**src/rtl/alu_mdu_control.sv**
```systemverilog
// EX-stage control: ALU control decode plus an iterative multiply/divide unit owning HI/LO.
// Optional build macro MDU_ZERO_BYPASS_EN: multiplies with a zero operand skip the RUN phase.

`ifndef DEFAULT_ALU_CTR_BUS_WIDTH
  `define DEFAULT_ALU_CTR_BUS_WIDTH 4
`endif
`ifndef DEFAULT_ALU_OP_BUS_WIDTH
  `define DEFAULT_ALU_OP_BUS_WIDTH 4
`endif
`ifndef DEFAULT_ALU_FUNCT_BUS_WIDTH
  `define DEFAULT_ALU_FUNCT_BUS_WIDTH 6
`endif

`ifndef CODE_ALU_CTR_LOAD_TYPE
  `define CODE_ALU_CTR_LOAD_TYPE   4'd0
  `define CODE_ALU_CTR_STORE_TYPE  4'd1
  `define CODE_ALU_CTR_ADDI        4'd2
  `define CODE_ALU_CTR_BRANCH_TYPE 4'd3
  `define CODE_ALU_CTR_ANDI        4'd4
  `define CODE_ALU_CTR_ORI         4'd5
  `define CODE_ALU_CTR_XORI        4'd6
  `define CODE_ALU_CTR_SLTI        4'd7
  `define CODE_ALU_CTR_R_TYPE      4'd8
`endif

`ifndef CODE_ALU_EX_NOP
  `define CODE_ALU_EX_SLL  4'd0
  `define CODE_ALU_EX_SRL  4'd1
  `define CODE_ALU_EX_SRA  4'd2
  `define CODE_ALU_EX_ADD  4'd3
  `define CODE_ALU_EX_SUB  4'd4
  `define CODE_ALU_EX_AND  4'd5
  `define CODE_ALU_EX_OR   4'd6
  `define CODE_ALU_EX_XOR  4'd7
  `define CODE_ALU_EX_NOR  4'd8
  `define CODE_ALU_EX_SLT  4'd9
  `define CODE_ALU_EX_SLLV 4'd10
  `define CODE_ALU_EX_SRLV 4'd11
  `define CODE_ALU_EX_SRAV 4'd12
  `define CODE_ALU_EX_NOP  4'd15
`endif

`ifndef FUNCT_SLL
  `define FUNCT_SLL  6'h00
  `define FUNCT_SRL  6'h02
  `define FUNCT_SRA  6'h03
  `define FUNCT_SLLV 6'h04
  `define FUNCT_SRLV 6'h06
  `define FUNCT_SRAV 6'h07
  `define FUNCT_ADD  6'h20
  `define FUNCT_SUB  6'h22
  `define FUNCT_AND  6'h24
  `define FUNCT_OR   6'h25
  `define FUNCT_XOR  6'h26
  `define FUNCT_NOR  6'h27
  `define FUNCT_SLT  6'h2A
`endif

module alu_mdu_control #(
  parameter int DATA_BUS_WIDTH      = 32,
  parameter int ALU_CTR_BUS_WIDTH   = `DEFAULT_ALU_CTR_BUS_WIDTH,
  parameter int ALU_OP_BUS_WIDTH    = `DEFAULT_ALU_OP_BUS_WIDTH,
  parameter int ALU_FUNCT_BUS_WIDTH = `DEFAULT_ALU_FUNCT_BUS_WIDTH
) (
  input  logic                           i_clk,
  input  logic                           i_reset,
  input  logic                           i_valid,
  input  logic [ALU_OP_BUS_WIDTH-1:0]    i_alu_op,
  input  logic [ALU_FUNCT_BUS_WIDTH-1:0] i_funct,
  input  logic [DATA_BUS_WIDTH-1:0]      i_rs_data,
  input  logic [DATA_BUS_WIDTH-1:0]      i_rt_data,
  output logic [ALU_CTR_BUS_WIDTH-1:0]   o_alu_ctr,
  output logic [DATA_BUS_WIDTH-1:0]      o_mdu_result,
  output logic                           o_mdu_result_valid,
  output logic                           o_stall,
  output logic                           o_div_by_zero
);

  localparam int N  = DATA_BUS_WIDTH;
  localparam int CW = $clog2(N + 1);

  localparam logic [1:0] ST_IDLE = 2'd0;
  localparam logic [1:0] ST_RUN  = 2'd1;
  localparam logic [1:0] ST_FIX  = 2'd2;
  localparam logic [1:0] ST_DONE = 2'd3;

  localparam logic [ALU_FUNCT_BUS_WIDTH-1:0] F_MFHI  = ALU_FUNCT_BUS_WIDTH'('h10);
  localparam logic [ALU_FUNCT_BUS_WIDTH-1:0] F_MTHI  = ALU_FUNCT_BUS_WIDTH'('h11);
  localparam logic [ALU_FUNCT_BUS_WIDTH-1:0] F_MFLO  = ALU_FUNCT_BUS_WIDTH'('h12);
  localparam logic [ALU_FUNCT_BUS_WIDTH-1:0] F_MTLO  = ALU_FUNCT_BUS_WIDTH'('h13);
  localparam logic [ALU_FUNCT_BUS_WIDTH-1:0] F_MULT  = ALU_FUNCT_BUS_WIDTH'('h18);
  localparam logic [ALU_FUNCT_BUS_WIDTH-1:0] F_MULTU = ALU_FUNCT_BUS_WIDTH'('h19);
  localparam logic [ALU_FUNCT_BUS_WIDTH-1:0] F_DIV   = ALU_FUNCT_BUS_WIDTH'('h1A);
  localparam logic [ALU_FUNCT_BUS_WIDTH-1:0] F_DIVU  = ALU_FUNCT_BUS_WIDTH'('h1B);

  logic [1:0]    state;
  logic [CW-1:0] count;
  logic [N-1:0]  hi, lo;
  logic [N-1:0]  p_hi, p_lo;   // mul: running product; div: remainder / quotient
  logic [N-1:0]  mag_b;        // multiplicand or divisor magnitude
  logic          op_div, neg_res, neg_rem, dbz_q;

  // ---------------- ALU control decode ----------------
  logic [ALU_CTR_BUS_WIDTH-1:0] alu_ctr;

  // NOTE: every always_comb output gets a default first so no latch is inferred.
  always_comb begin
    alu_ctr = `CODE_ALU_EX_NOP;
    case (i_alu_op)
      `CODE_ALU_CTR_LOAD_TYPE,
      `CODE_ALU_CTR_STORE_TYPE,
      `CODE_ALU_CTR_ADDI:        alu_ctr = `CODE_ALU_EX_ADD;
      `CODE_ALU_CTR_BRANCH_TYPE: alu_ctr = `CODE_ALU_EX_SUB;
      `CODE_ALU_CTR_ANDI:        alu_ctr = `CODE_ALU_EX_AND;
      `CODE_ALU_CTR_ORI:         alu_ctr = `CODE_ALU_EX_OR;
      `CODE_ALU_CTR_XORI:        alu_ctr = `CODE_ALU_EX_XOR;
      `CODE_ALU_CTR_SLTI:        alu_ctr = `CODE_ALU_EX_SLT;
      `CODE_ALU_CTR_R_TYPE: begin
        case (i_funct)
          `FUNCT_SLL:  alu_ctr = `CODE_ALU_EX_SLL;
          `FUNCT_SRL:  alu_ctr = `CODE_ALU_EX_SRL;
          `FUNCT_SRA:  alu_ctr = `CODE_ALU_EX_SRA;
          `FUNCT_SLLV: alu_ctr = `CODE_ALU_EX_SLLV;
          `FUNCT_SRLV: alu_ctr = `CODE_ALU_EX_SRLV;
          `FUNCT_SRAV: alu_ctr = `CODE_ALU_EX_SRAV;
          `FUNCT_ADD:  alu_ctr = `CODE_ALU_EX_ADD;
          `FUNCT_SUB:  alu_ctr = `CODE_ALU_EX_SUB;
          `FUNCT_AND:  alu_ctr = `CODE_ALU_EX_AND;
          `FUNCT_OR:   alu_ctr = `CODE_ALU_EX_OR;
          `FUNCT_XOR:  alu_ctr = `CODE_ALU_EX_XOR;
          `FUNCT_NOR:  alu_ctr = `CODE_ALU_EX_NOR;
          `FUNCT_SLT:  alu_ctr = `CODE_ALU_EX_SLT;
          default:     alu_ctr = `CODE_ALU_EX_NOP;
        endcase
      end
      default: alu_ctr = `CODE_ALU_EX_NOP;
    endcase
  end

  assign o_alu_ctr = alu_ctr;

  // ---------------- MDU instruction decode ----------------
  logic is_rtype, is_mul, is_div, is_signed, mdu_open, start;
  logic do_mthi, do_mtlo, do_mfhi, do_mflo, div_zero, mul_zero;
  logic rs_neg, rt_neg;
  logic [N-1:0] rs_mag, rt_mag;

  assign is_rtype  = i_valid && (i_alu_op == `CODE_ALU_CTR_R_TYPE);
  assign is_mul    = is_rtype && (i_funct == F_MULT || i_funct == F_MULTU);
  assign is_div    = is_rtype && (i_funct == F_DIV  || i_funct == F_DIVU);
  assign is_signed = (i_funct == F_MULT) || (i_funct == F_DIV);
  assign mdu_open  = (state == ST_IDLE) || (state == ST_DONE);
  assign start     = (is_mul || is_div) && (state == ST_IDLE);

  assign do_mthi = is_rtype && mdu_open && (i_funct == F_MTHI);
  assign do_mtlo = is_rtype && mdu_open && (i_funct == F_MTLO);
  assign do_mfhi = is_rtype && mdu_open && (i_funct == F_MFHI);
  assign do_mflo = is_rtype && mdu_open && (i_funct == F_MFLO);

  assign rs_neg = is_signed && i_rs_data[N-1];
  assign rt_neg = is_signed && i_rt_data[N-1];
  assign rs_mag = rs_neg ? -i_rs_data : i_rs_data;
  assign rt_mag = rt_neg ? -i_rt_data : i_rt_data;

  assign div_zero = is_div && (i_rt_data == '0);
`ifdef MDU_ZERO_BYPASS_EN
  assign mul_zero = is_mul && ((i_rs_data == '0) || (i_rt_data == '0));
`else
  assign mul_zero = 1'b0;
`endif

  // ---------------- Datapath step and sign fix-up ----------------
  logic [N:0]     mul_sum, div_shift, div_diff;
  logic [2*N-1:0] prod, prod_fix;
  logic [N-1:0]   quo_fix, rem_fix;

  assign mul_sum   = {1'b0, p_hi} + (p_lo[0] ? {1'b0, mag_b} : '0);
  assign div_shift = {p_hi, p_lo[N-1]};
  assign div_diff  = div_shift - {1'b0, mag_b};

  assign prod     = {p_hi, p_lo};
  assign prod_fix = neg_res ? -prod : prod;
  assign quo_fix  = neg_res ? -p_lo : p_lo;
  assign rem_fix  = neg_rem ? -p_hi : p_hi;

  // NOTE: sequential state uses non-blocking assignments; the async reset clears every register.
  always_ff @(posedge i_clk or posedge i_reset) begin
    if (i_reset) begin
      state   <= ST_IDLE;
      count   <= '0;
      hi      <= '0;
      lo      <= '0;
      p_hi    <= '0;
      p_lo    <= '0;
      mag_b   <= '0;
      op_div  <= 1'b0;
      neg_res <= 1'b0;
      neg_rem <= 1'b0;
      dbz_q   <= 1'b0;
    end else begin
      case (state)
        ST_IDLE: begin
          if (start) begin
            if (div_zero) begin
              dbz_q <= 1'b1;
              state <= ST_DONE;
            end else if (mul_zero) begin
              p_hi    <= '0;
              p_lo    <= '0;
              op_div  <= 1'b0;
              neg_res <= 1'b0;
              neg_rem <= 1'b0;
              state   <= ST_FIX;
            end else begin
              p_hi    <= '0;
              p_lo    <= rs_mag;
              mag_b   <= rt_mag;
              op_div  <= is_div;
              neg_res <= rs_neg ^ rt_neg;
              neg_rem <= rs_neg;
              count   <= CW'(N);
              state   <= ST_RUN;
            end
          end else begin
            if (do_mthi) hi <= i_rs_data;
            if (do_mtlo) lo <= i_rs_data;
          end
        end
        ST_RUN: begin
          if (op_div) begin
            // Restoring step: keep the difference only when it did not borrow.
            if (!div_diff[N]) begin
              p_hi <= div_diff[N-1:0];
              p_lo <= {p_lo[N-2:0], 1'b1};
            end else begin
              p_hi <= div_shift[N-1:0];
              p_lo <= {p_lo[N-2:0], 1'b0};
            end
          end else begin
            p_hi <= mul_sum[N:1];
            p_lo <= {mul_sum[0], p_lo[N-1:1]};
          end
          count <= count - CW'(1);
          if (count == CW'(1)) state <= ST_FIX;
        end
        ST_FIX: begin
          if (op_div) begin
            lo <= quo_fix;
            hi <= rem_fix;
          end else begin
            hi <= prod_fix[2*N-1:N];
            lo <= prod_fix[N-1:0];
          end
          state <= ST_DONE;
        end
        default: begin
          dbz_q <= 1'b0;
          if (do_mthi) hi <= i_rs_data;
          if (do_mtlo) lo <= i_rs_data;
          state <= ST_IDLE;
        end
      endcase
    end
  end

  // Combinational outputs are masked while reset is held so a presented instruction cannot leak through.
  assign o_stall            = !i_reset && (start || (state == ST_RUN) || (state == ST_FIX));
  assign o_mdu_result_valid = !i_reset && (do_mfhi || do_mflo);
  assign o_mdu_result       = !o_mdu_result_valid ? '0 : (do_mfhi ? hi : lo);
  assign o_div_by_zero      = dbz_q;

endmodule

```
**config.mk**
```make
export PLATFORM = asap7
export DESIGN_NAME = alu_mdu_control
export DESIGN_NICKNAME = d
export VERILOG_FILES = /design/src/rtl/alu_mdu_control.sv
export SDC_FILE = /design/constraint.sdc
export NUM_CORES = 1
export LEC_CHECK = 0
export ABC_AREA = 0
export BUFFER_PORTS_ARGS = -buffer_cell BUFx2_ASAP7_75t_R
export CORE_ASPECT_RATIO = 0.75
export CORE_UTILIZATION = 58
export CORNER = BC
export CTS_BUF_LIST = BUFx4_ASAP7_75t_R BUFx8_ASAP7_75t_R
export DETAILED_ROUTE_END_ITERATION = 6
export PLACE_DENSITY = 0.9
export SLEW_MARGIN = 20
export SYNTH_ARGS = -nofsm -noshare
export SYNTH_HDL_FRONTEND = slang
export SYNTH_SLANG_ARGS = --single-unit
```
**constraint.sdc**
```tcl
# times in ps, capacitances in fF
create_clock -name i_clk -period 610 [get_ports i_clk]
set_clock_uncertainty 5 [all_clocks]
set_input_delay 91.5 -clock i_clk [delete_from_list [all_inputs] [get_ports i_clk]]
set_output_delay 91.5 -clock i_clk [all_outputs]
set_load 0.5 [all_outputs]
```
**Word level (Yosys, flattened, before mapping)**

Memory sizes are Yosys's and may differ from the RTL's.
Cells that the tools add are included.

- Bits in registers: 172
- Output and inout bits: 39
- Memory bits (read-only): 256
- Input port bits: 77
- Memories kept: 1

- Bitwise gates (word level): 4
- Equal/unequal tests: 25
- Multiplexer cells: 37
- Reductions and logical operators: 34
- Add/sub/neg operators: 8

Memory list:

| name | words | bits a word | rd ports | clocked after Yosys merged registers in | write ports | RTL line | source |
|---|---|---|---|---|---|---|---|
| (name not given) | 64 | 4 | 1 | 0 | 0 | 119 | `case (i_funct)` |

Operator list:

| operator | count |
|---|---|
| two-way mux 32 bit | 20 |
| one-hot mux 32 bit (3 select lines) | 2 |
| negation 32 bit | 4 |
| one-hot mux 32 bit (2 select lines) | 2 |
| two-way mux 64 bit | 1 |
| negation 64 bit | 1 |
| == test 6 x 5 -> 1 bit, second input constant | 8 |
| adder 32 x 32 -> 33 bit | 1 |
| subtractor 33 x 32 -> 33 bit | 1 |
| logical NOT 32 bit | 1 |
| one-hot mux 4 bit (7 select lines) | 1 |
| == test 4 x 3 -> 1 bit, second input constant | 4 |
| logical AND 1 bit | 14 |
| two-way mux 6 bit | 2 |
| one-hot mux 6 bit (2 select lines) | 1 |
| inequality test 2 bit, second input constant | 5 |
| AND reduction 3 bit | 3 |
| == test 4 x 2 -> 1 bit, second input constant | 2 |
| logical OR 1 bit | 8 |
| == test 6 x 1 -> 1 bit, second input constant | 1 |
| two-way mux 2 bit | 3 |
| one-hot mux 2 bit (3 select lines) | 1 |
| subtractor 6 x 1 -> 6 bit, second input constant | 1 |
| == test 2 bit, second input constant | 2 |
| 14 further kinds | 19 |

**Logic depth before layout (Yosys ltp)**

Gate-level depths: netlist of run 1.

- Depth in word-level cells: 8
- Depth in mapped cells: 19

**Worst setup path after synthesis of run 1**

OpenSTA, ideal clock, no wires.

- Kind: input -> output
- From: input port i_reset
- To: output port o_stall
- Arrival time: 553.8 ps
- Path buffers: 0
- Stages: 2
- Setup slack: -40.3 ps
- Cell sequence: INVx1 -> OA211x2

- Word-level cells in the longest chain between the ends: 2

RTL lines:

| item | RTL line | source |
|---|---|---|
| from (decl) | 66 | `input logic i_reset,` |
| logical NOT 1 bit | 267 | `assign o_stall = !i_reset && (start \|\| (state == ST_RUN) \|\| (state == ST_FIX));` |
| logical AND 1 bit | 267 |  |
| to (decl) | 75 | `output logic o_stall,` |

Every way passes these cells.

**Worst setup path after layout of run 1**

- From: input port i_rt_data[3]
- To: register p_lo[31]

- Word-level cells in the longest chain between the ends: 4

RTL lines:

| item | RTL line | source |
|---|---|---|
| from (decl) | 71 | `input logic [DATA_BUS_WIDTH-1:0] i_rt_data,` |
| logical NOT 32 bit | 165 | `assign div_zero = is_div && (i_rt_data == '0);` |
| logical AND 1 bit | 165 |  |
| inequality test 2 bit (no line) | - |  |
| AND reduction 3 bit (no line) | - |  |
| to (signal assigned) | 216 | `p_lo <= rs_mag;` |
| to (signal assigned) | 234 | `p_lo <= {p_lo[N-2:0], 1'b1};` |
| to (signal assigned) | 237 | `p_lo <= {p_lo[N-2:0], 1'b0};` |
| to (decl) | 99 | `logic [N-1:0] p_hi, p_lo;` |

Every way passes these cells.
A chain may end at the register's enable or synchronous reset.

==> flow_summary.ini, run 1 <==
[outcome]
outcome = finished, final reports clean

[global_route]
grt_max_degree = 100
grtUsageTotal_pct = 14.47
grt_pass1_vias = 19480
grt_pass1_wl_um = 10480
gr-total-overflow = 0

[final_layout]
fin_area_sq_um = 289.7
n_antenna_cell = 0
syn2layout_area_growth_pct = 5.422
drive_above_1_share_pct = 39.99
nets = 2444

[place]
io_buffers = 115
place.gp.congestion = 0.6374
dp_hpwl_um = 5113
pre_cts_slack_ps = 84.90
place_area_sq_um = 283.4

[clock_tree]
ctsHtreeMaxLevel = 4
numCtsBuffers = 17
clockBufferDepth = 2
clk_latency_ps = 54
cts_hold_buf = 0
path_clk_slew_ps = 17
root_buffer = BUFx8
cts.sinks = 172
cts_tree = built
postCtsSetupBuffers = 0
cts_resized = 0

[timing]
slew-limit-headroom_pct = 21.30
rsz0062_at_grt = false
fin_tns_setup_ps = 0
drv_slew = 0
fin_crit_sh_pct = 78.00
fmax_ghz = 2.102
fin_ws_ps = 134.2
hold_viol = 0
setup_violations = 0
period_minus_slack_ps = 475.8
worst_pin_slew_ps = 251.9

[routing]
m3_wirelength_um = 3244
vias = 22560
drtAntennaViolNets = 0
drt-vias-per-instance = 8.965
drc = 0
wl_m2_um = 2149
dr.pass1.iters = 6
avgRoutedWirePerCell_um = 2.775
routed_wl_um = 6982
drtIter0Drc = 821
routed-wl-m4_um = 1392

[logic_synthesis]
synth.distinct_cells = 51
synth_cells = 2219
async_reset_ff_share_pct = 100.0
yosysWarnings = 1
yosys.area.top_type = DFFASRHQNx1
syn_avg_cell_area_sq_um = 0.1238
ys_seq_area_share_pct = 23.73
netlist.area_leader.share_pct = 23.73
ys.flop_type = DFFASRHQNx1
synth_area_leaders = DFFASRHQNx1 (24%), XNOR2x2 (14%), AO21x1 (7.1%)
ys_seq_elements = 172
synth_area_sq_um = 274.8

[worst_setup_path]
path_max_fanout = 48
crit_type = in2reg
cp.required_ps = 643
arrival_ps = 509
cp-start-kind = primary input
rrSetupSlack_ps = 152
cp-end-kind = register

[die]
start_util_pct = 58.87
die_y_um = 20.85
fp.dieW_um = 27.13
core_area_sq_um = 466.8
ioPinCount = 116
dieArea_sq_um = 565.8
std_cell_rows = 69

[power_and_ir_drop]
leakagePower_nw = 182.5
peakVddDrop_mv = 4.097
power_density_nw_per_um2 = 12370
p_total_mw = 3.585

[hold_path]
hold_path.class = reg2reg

[run]
max-cap-violations = 0
==> cells in the final DEF, fill, tap and decap left out, types with 9 or more instances in the layout <==
master / netlist / routed
XNOR2x2: 233 / 233
AO21x1: 222 / 222
INVx1: 178 / 176
DFFASRHQNx1: 172 / 172
TIEHIx1: 1 / 172
NAND2x1: 134 / 134
OA21x2: 134 / 134
NOR2x1: 118 / 118
BUFx2: 171 / 115
AND2x2: 111 / 111
OR2x2: 95 / 95
OA211x2: 88 / 88
AND3x1: 80 / 80
OR3x1: 66 / 65
AO221x1: 60 / 60
MAJx2: 44 / 44
AND4x1: 30 / 30
OR4x1: 30 / 30
XOR2x2: 29 / 29
AOI21x1: 29 / 29
OAI21x1: 29 / 29
AO32x1: 23 / 23
AO22x1: 19 / 19
BUFx8: 0 / 17
AND5x1: 15 / 15
OR5x1: 15 / 15
OA22x2: 12 / 12
AOI211x1: 9 / 9
BUFx3: 0 / 9
==> power by group <==
| group | total, mW | internal, mW | switching, mW |
|---|---|---|---|
| clock network | 0.343 | 0.150 | 0.193 |
| logic | 2.36 | 1.28 | 1.07 |
| registers | 0.887 | 0.590 | 0.296 |
| total | 3.58 | 2.02 | 1.56 |
==> layer usage <==
metal	vias up	GRT usage [%]	part of all wire, %
M7	-	0	0
M6	2	0	0.072
M5	10	2.857	2.7
M4	212	5.832	20
M3	2505	27.73	46
M2	11950	34.45	31
M1	7872	-	-
==> flip-flops by register name, indices dropped and copies added (netlist names) <==
signal         count
neg_rem            1
hi                32
neg_res            1
p_lo              32
mag_b             32
lo                32
p_hi              32
op_div             1
state              2
count              6
o_div_by_zero      1
==> metrics by stage <==
| step | hold slack [ps] | cells | utilization (%) |
|---|---|---|---|
| after floorplan | 41.68 | 2390 | - |
| after global placement | 43.81 | 2483 | 60.71 |
| after detailed placement | 43.79 | 2483 | 60.71 |
| after CTS | 44.31 | 2515 | 61.99 |
| after global routing | 46.63 | 2516 | 62.06 |
| final | 44.76 | 2516 | 62.06 |
==> cell usage after synthesis, drive strengths merged (7+ instances only) <==
cell	n
XNOR2	234
BUF	174
OR3	76
OA21	134
AO22	19
XOR2	29
AND3	80
AO21	223
OAI21	29
DFFASRHQN	172
NAND3	7
AO32	23
AND4	30
OR5	15
AND2	112
AOI211	9
AND5	15
MAJ	44
AO221	62
NAND2	134
OR2	97
OAI22	7
INV	178
NOR2	118
OA211	88
OA22	12
OR4	33
AOI21	29
==> cell families after synthesis <==
kind of cell | after synthesis | share of synthesized area [%]
AO/OA/AOI/OAI | 662 | 26.96
XOR/XNOR | 263 | 15.35
adder cells (fa/ha/maj) | 46 | 2.250
buffers and inverters | 352 | 7.513
flip-flops | 172 | 23.73
other | 1 | 0.01592
AND/OR/NAND/NOR | 723 | 24.18
==> cell type report <==
class | count | area, sq um
inverter | 178 | 7.829
timing repair buffer | 130 | 10.22
clock inverter | 14 | 2.901
fill | 2093 | 177.1
sequential | 172 | 65.20
multi-input combinational | 1694 | 188.9
tap | 138 | 4.024
tie | 172 | 7.523
clock buffer | 18 | 3.076
==> worst paths after layout <==
path	start	depth (start not counted)	to
setup / recovery	i_rt_data[3]	12	p_lo[31]
hold / removal	o_div_by_zero	2	o_div_by_zero
setup reg to reg	p_hi[21]	11	p_hi[9]
hold reg to reg	o_div_by_zero	2	o_div_by_zero
max in group asynchronous	i_reset	3	hi[25]
min in group asynchronous	i_reset	2	o_div_by_zero
==> worst max-delay path: stages <==
cell	delay [ps]
BUFx2	14
OR5x1	42
OR4x1	38
OR5x1	46
OR5x1	45
OR4x1	47
OR3x1	28
AND4x1	18
BUFx6f	30
OR2x4	46
OA211x2	38
AOI21x1	10
Power figures use the tool's default switching activity.
==> run 2, diff against run 1 <==
==> constraint.sdc (replaced) <==
# times in ps, capacitances in fF
create_clock -name i_clk -period 400 [get_ports i_clk]
set_clock_uncertainty 5 [all_clocks]
set_input_delay 60 -clock i_clk [delete_from_list [all_inputs] [get_ports i_clk]]
set_output_delay 60 -clock i_clk [all_outputs]
set_load 0.5 [all_outputs]
==> run 2 against run 1 <==
  * The flow now finishes with violations (negative setup slack)
  * Global-route usage grew 0.41 points
  * Die area stayed put
  * Clock power is 64% higher
  * Sequential power grew 38%
  * Critical path depth increased by 1
  * Critical path type is now reg2reg
  * Largest cell class unchanged
  * Combinational power rose by 64%
  * Core utilization rose by 2.3 points
==> flow_summary.ini, run 2 (synthesis gave the netlist of run 1 again) <==
[clock_tree]
cts_hold_buf = 0
ctsHtreeMaxLevel = 4
cts_tree = built
numCtsBuffers = 17
cts_resized = 0
root_buffer = BUFx8
clockBufferDepth = 2
cts.sinks = 172
clk_latency_ps = 57
postCtsSetupBuffers = 0
path_clk_slew_ps = 17

[final_layout]
fillCellCount = 2079
layout_common_cells = XNOR2x2 (233), AO21x1 (222), INVx1 (176), DFFASRHQNx1 (172), TIEHIx1 (172)
final_cells = 2619
fin_area_sq_um = 300.4
drive_above_1_share_pct = 42.56
n_antenna_cell = 0
fin_util_pct = 64.36
syn2layout_area_growth_pct = 9.316
register_area_sq_um = 65.20
nets = 2547
final_common_cell = XNOR2x2
multi_input_area_sq_um = 189.0

[timing]
period_minus_slack_ps = 400.4
fin_ws_ps = -0.4075
worst_pin_slew_ps = 190.4
slew-limit-headroom_pct = 40.49
drv_slew = 0
rsz0062_at_grt = false
holdWs_ps = 16.46
fin_crit_sh_pct = 100.1
fin_tns_setup_ps = -0.4075
fmax_ghz = 2.497
setup_violations = 1
hold_viol = 0

[die]
ioPinCount = 116
start_util_pct = 58.87
std_cell_rows = 69
core_area_sq_um = 466.8
die_y_um = 20.85
dieArea_sq_um = 565.8
fp.dieW_um = 27.13

[place]
place.gp.congestion = 0.6718
pre_cts_slack_ps = -18.89
io_buffers = 115
place_area_sq_um = 293.2
dp_hpwl_um = 5488
place_inst = 2587

[power_and_ir_drop]
combPwrFrac_pct = 68.5
switchingPower_mw = 2.476
p_sw_share_pct = 43.74
clkPwrFrac_pct = 10.0
power_density_nw_per_um2 = 18850
leakagePower_nw = 194.2
power_frac_seq_pct = 21.6
p_total_mw = 5.661
peakVddDrop_mv = 7.250
power.internal_mw = 3.185

[worst_setup_path]
ff2ff_path_depth = 13
path_max_fanout = 27
cp-end-kind = register
r2r_start = p_lo[0]
rr_endpoint = p_hi[30]
path_cells = BUFx6f, BUFx6f, BUFx3, NOR2x1, XNOR2x2, AND2x2, AND2x2, AO221x1, AO21x1, AOI21x1, OA222x2, XOR2x2, OA211x2
cpMaxStageDelayCell = DFFASRHQNx1
arrival_ps = 435
cp-start-kind = register
rrSetupSlack_ps = -0.4
crit_type = reg2reg
slowest_delay_ps = 62
cp.required_ps = 434

[routing]
drt-vias-per-instance = 8.801
avgRoutedWirePerCell_um = 2.741
vias = 23050
drtIter0Drc = 709
drtAntennaViolNets = 0
drc = 0
dr.pass1.iters = 7
routed_wl_um = 7179

[outcome]
outcome = finished, violations left
failed_checks = negative setup slack

[global_route]
grt_pass1_vias = 20110
gr-total-overflow = 0
grt_pass1_wl_um = 10810
grt_max_degree = 95
grtUsageTotal_pct = 14.87

[hold_path]
hold_path.class = in2async

[run]
max-cap-violations = 0
==> run 2: cell count changes in the layout (fill, tap and decap cells not counted), moves of 2 or more <==
cell / change
BUFx3: +94
BUFx6f: +10
CKINVDCx8: +6
INVx3: -4
CKINVDCx5p33: -3
CKINVDCx6p67: +2
==> run 2: metal layers <==
layer	wire length (um)	vias up	share of wire [%]	global-route usage [%]
M2	2155	12230	30	34.96
M3	3434	2492	48	29.26
M4	1364	237	19	5.306
M1	-	8078	-	-
M7	0	-	0	0
M5	213	18	3.0	3.165
M6	10	0	0.14	0
==> run 2: area by class of cell <==
type,count,area share [%]
clock inverter,15,1.422
sequential,172,21.70
clock buffer,17,0.9901
tie,172,2.504
multi-input combinational,1694,62.92
timing repair buffer,233,6.518
inverter,178,2.606
tap,138,1.340
==> run 2: power groups by stage <==
stage	sequential, mW	clock, mW	combinational, mW
2_1_floorplan	1.11	0	3.49
3_3_place_gp	1.21	0	3.73
3_5_place_dp	1.22	0	3.79
4_1_cts	1.21	0.559	3.81
5_1_grt	1.23	0.580	3.96
6_report	1.22	0.564	3.88
==> run 2: worst max-delay path, delay by kind of cell (launching register included) <==
family	cells	cell delay, ps
AOI/OAI and AO/OA	5	121
buffers and inverters	3	78
DFF	1	62
xor gates and xnor gates	2	55
and+or+nand+nor	3	44
==> run 2: worst max-delay path by stage <==
stage	from	end	slack, ps	cells past startpoint
detailed placement	i_rt_data[4]	p_lo[31]	-19	11
finish	p_lo[0]	p_hi[30]	-0.4	13
global route	p_lo[0]	p_hi[29]	0.5	14
floorplan	p_lo[0]	p_hi[25]	-7	19
global placement	i_rt_data[4]	p_lo[31]	-12	11
CTS	p_lo[0]	p_hi[29]	16	13
==> run 3, diff against run 2 <==
--- a/config.mk
+++ b/config.mk
@@ -17,3 +17,4 @@
 export SYNTH_ARGS = -nofsm -noshare
 export SYNTH_HDL_FRONTEND = slang
 export SYNTH_SLANG_ARGS = --single-unit
+export TNS_END_PERCENT = 10
==> run 3 against run 2 <==
  * The flow now finishes without violations
  * Combinational power is essentially flat
  * Clock power shrank 7.1%
  * Cell area shrank 0.41%
  * Sequential power is essentially flat
  * Non-clock buffer count shrank 3
  * Critical path depth shrank 1
  * Via count grew 0.60%
  * Die area is the same
  * Worst setup slack gained 3.1 ps
  * Register-to-register slack gained 3 ps
==> flow_summary.ini, run 3 (synthesis gave the netlist of run 1 again) <==
[outcome]
outcome = finished, final reports clean

[power_and_ir_drop]
leakagePower_nw = 193.8
combPwrFrac_pct = 69.0
power.internal_mw = 3.172
switchingPower_mw = 2.441
clkPwrFrac_pct = 9.3
p_sw_share_pct = 43.49
power_density_nw_per_um2 = 18760
power_frac_seq_pct = 21.7
peakVddDrop_mv = 6.437

[timing]
slew-limit-headroom_pct = 48.09
worst_pin_slew_ps = 166.1
hold_viol = 0
period_minus_slack_ps = 397.3
setup_violations = 0
drv_slew = 0
fin_tns_setup_ps = 0
fin_crit_sh_pct = 99.34
rsz0062_at_grt = false
fmax_ghz = 2.517

[worst_setup_path]
path_max_fanout = 42
ff2ff_path_depth = 12
arrival_ps = 432
startpoint = p_lo[0]
cp.required_ps = 434
cp-start-kind = register
slowest_delay_ps = 56
crit_path_frequent_cell = BUFx6f
rr_endpoint = p_hi[30]
cp-end-kind = register
rrSetupSlack_ps = 3
r2r_start = p_lo[0]
path_cells = BUFx6f, BUFx6f, BUFx6f, OR2x2, XNOR2x2, AND2x2, INVx1, OR3x1, OR2x2, OA222x2, XOR2x2, OA211x2
crit_type = reg2reg
cpMaxStageDelayCell = DFFASRHQNx1

[die]
core_area_sq_um = 466.8
ioPinCount = 116
die_y_um = 20.85
dieArea_sq_um = 565.8
fp.dieW_um = 27.13
std_cell_rows = 69
start_util_pct = 58.87

[routing]
vias = 23190
drc = 0
routed-wl-m4_um = 1418
dr.pass1.iters = 4
drt-vias-per-instance = 8.865
m3_wirelength_um = 3396
drtIter0Drc = 817
drtAntennaViolNets = 0
wl_m2_um = 2163
routed_wl_um = 7194
avgRoutedWirePerCell_um = 2.750

[global_route]
gr-total-overflow = 0
grt_pass1_vias = 19890
grt_pass1_wl_um = 10780
grtUsageTotal_pct = 14.90
grt_max_degree = 141

[final_layout]
drive_above_1_share_pct = 42.41
nets = 2544
layout_common_cells = XNOR2x2 (233), AO21x1 (222), INVx1 (176), DFFASRHQNx1 (172), TIEHIx1 (172)
syn2layout_area_growth_pct = 8.871
final_cells = 2616
final_common_cell = XNOR2x2
n_antenna_cell = 0
fin_util_pct = 64.09

[place]
dp_hpwl_um = 5454
io_buffers = 115
place_inst = 2582
place.gp.congestion = 0.6647

[clock_tree]
cts_resized = 0
cts_tree = built
cts.sinks = 172
cts_hold_buf = 0
postCtsSetupBuffers = 0
root_buffer = BUFx8
numCtsBuffers = 17
path_clk_slew_ps = 16
ctsHtreeMaxLevel = 4
clk_latency_ps = 53
clockBufferDepth = 2

[hold_path]
hold_path.class = in2async

[run]
max-cap-violations = 0
[run 3: how the worst max path moves through the flow]
stage / end / slack [ps] / cells past startpoint
2_1_floorplan: p_lo[31] / -20 / 12
3_3_place_gp: p_lo[31] / -11 / 12
3_5_place_dp: p_lo[28] / -14 / 14
4_1_cts: p_hi[30] / 21 / 12
5_1_grt: p_hi[6] / 9 / 14
6_report: p_hi[30] / 3 / 12
[run 3: layer usage]
| metal | GRT usage [%] | part of all wire, % | up-vias |
|---|---|---|---|
| M2 | 35.31 | 30 | 12300 |
| M3 | 28.88 | 47 | 2571 |
| M5 | 3.122 | 2.8 | 12 |
| M6 | 0 | 0.18 | 0 |
| M7 | 0 | 0 | - |
| M1 | - | - | 8072 |
| M4 | 5.634 | 20 | 236 |
[run 3: power by group through the flow]
stage / clock network [mW] / logic, mW / registers [mW]
final: 0.524 / 3.87 / 1.22
after global placement: 0 / 3.72 / 1.21
after global routing: 0.539 / 3.96 / 1.23
after detailed placement: 0 / 3.78 / 1.22
after floorplan: 0 / 3.48 / 1.11
after CTS: 0.518 / 3.80 / 1.21
[run 3: area by class of cell]
| cell class | instances | area [sq um] |
|---|---|---|
| Multi-Input combinational cell | 1694 | 188.9 |
| Clock inverter | 14 | 2.756 |
| Fill cell | 2091 | 167.6 |
| Tap cell | 138 | 4.024 |
| Inverter | 178 | 7.829 |
| Sequential cell | 172 | 65.20 |
| Timing Repair Buffer | 230 | 19.84 |
| Clock buffer | 18 | 3.076 |
| Tie cell | 172 | 7.523 |
[run 3: metrics by stage]
stage	setup WS, ps	hold WS [ps]	instance area [sq um]	power, mW
floorplan	-19.65	41.68	283.5	4.599
global placement	-10.77	43.15	292.7	4.935
detailed placement	-14.34	43.24	292.7	5.005
CTS	21.14	14.78	298.5	5.530
global route	8.879	14.74	299.2	5.728
finish	2.658	16.34	299.2	5.613
[run 3: worst max-delay path, delay by kind of cell (launching register included)]
family / cells / cell delay (ps)
xor gates and xnor gates: 2 / 52
DFF: 1 / 56
and+or+nand+nor: 4 / 94
buffers and inverters: 4 / 88
AOI/OAI and AO/OA: 2 / 40
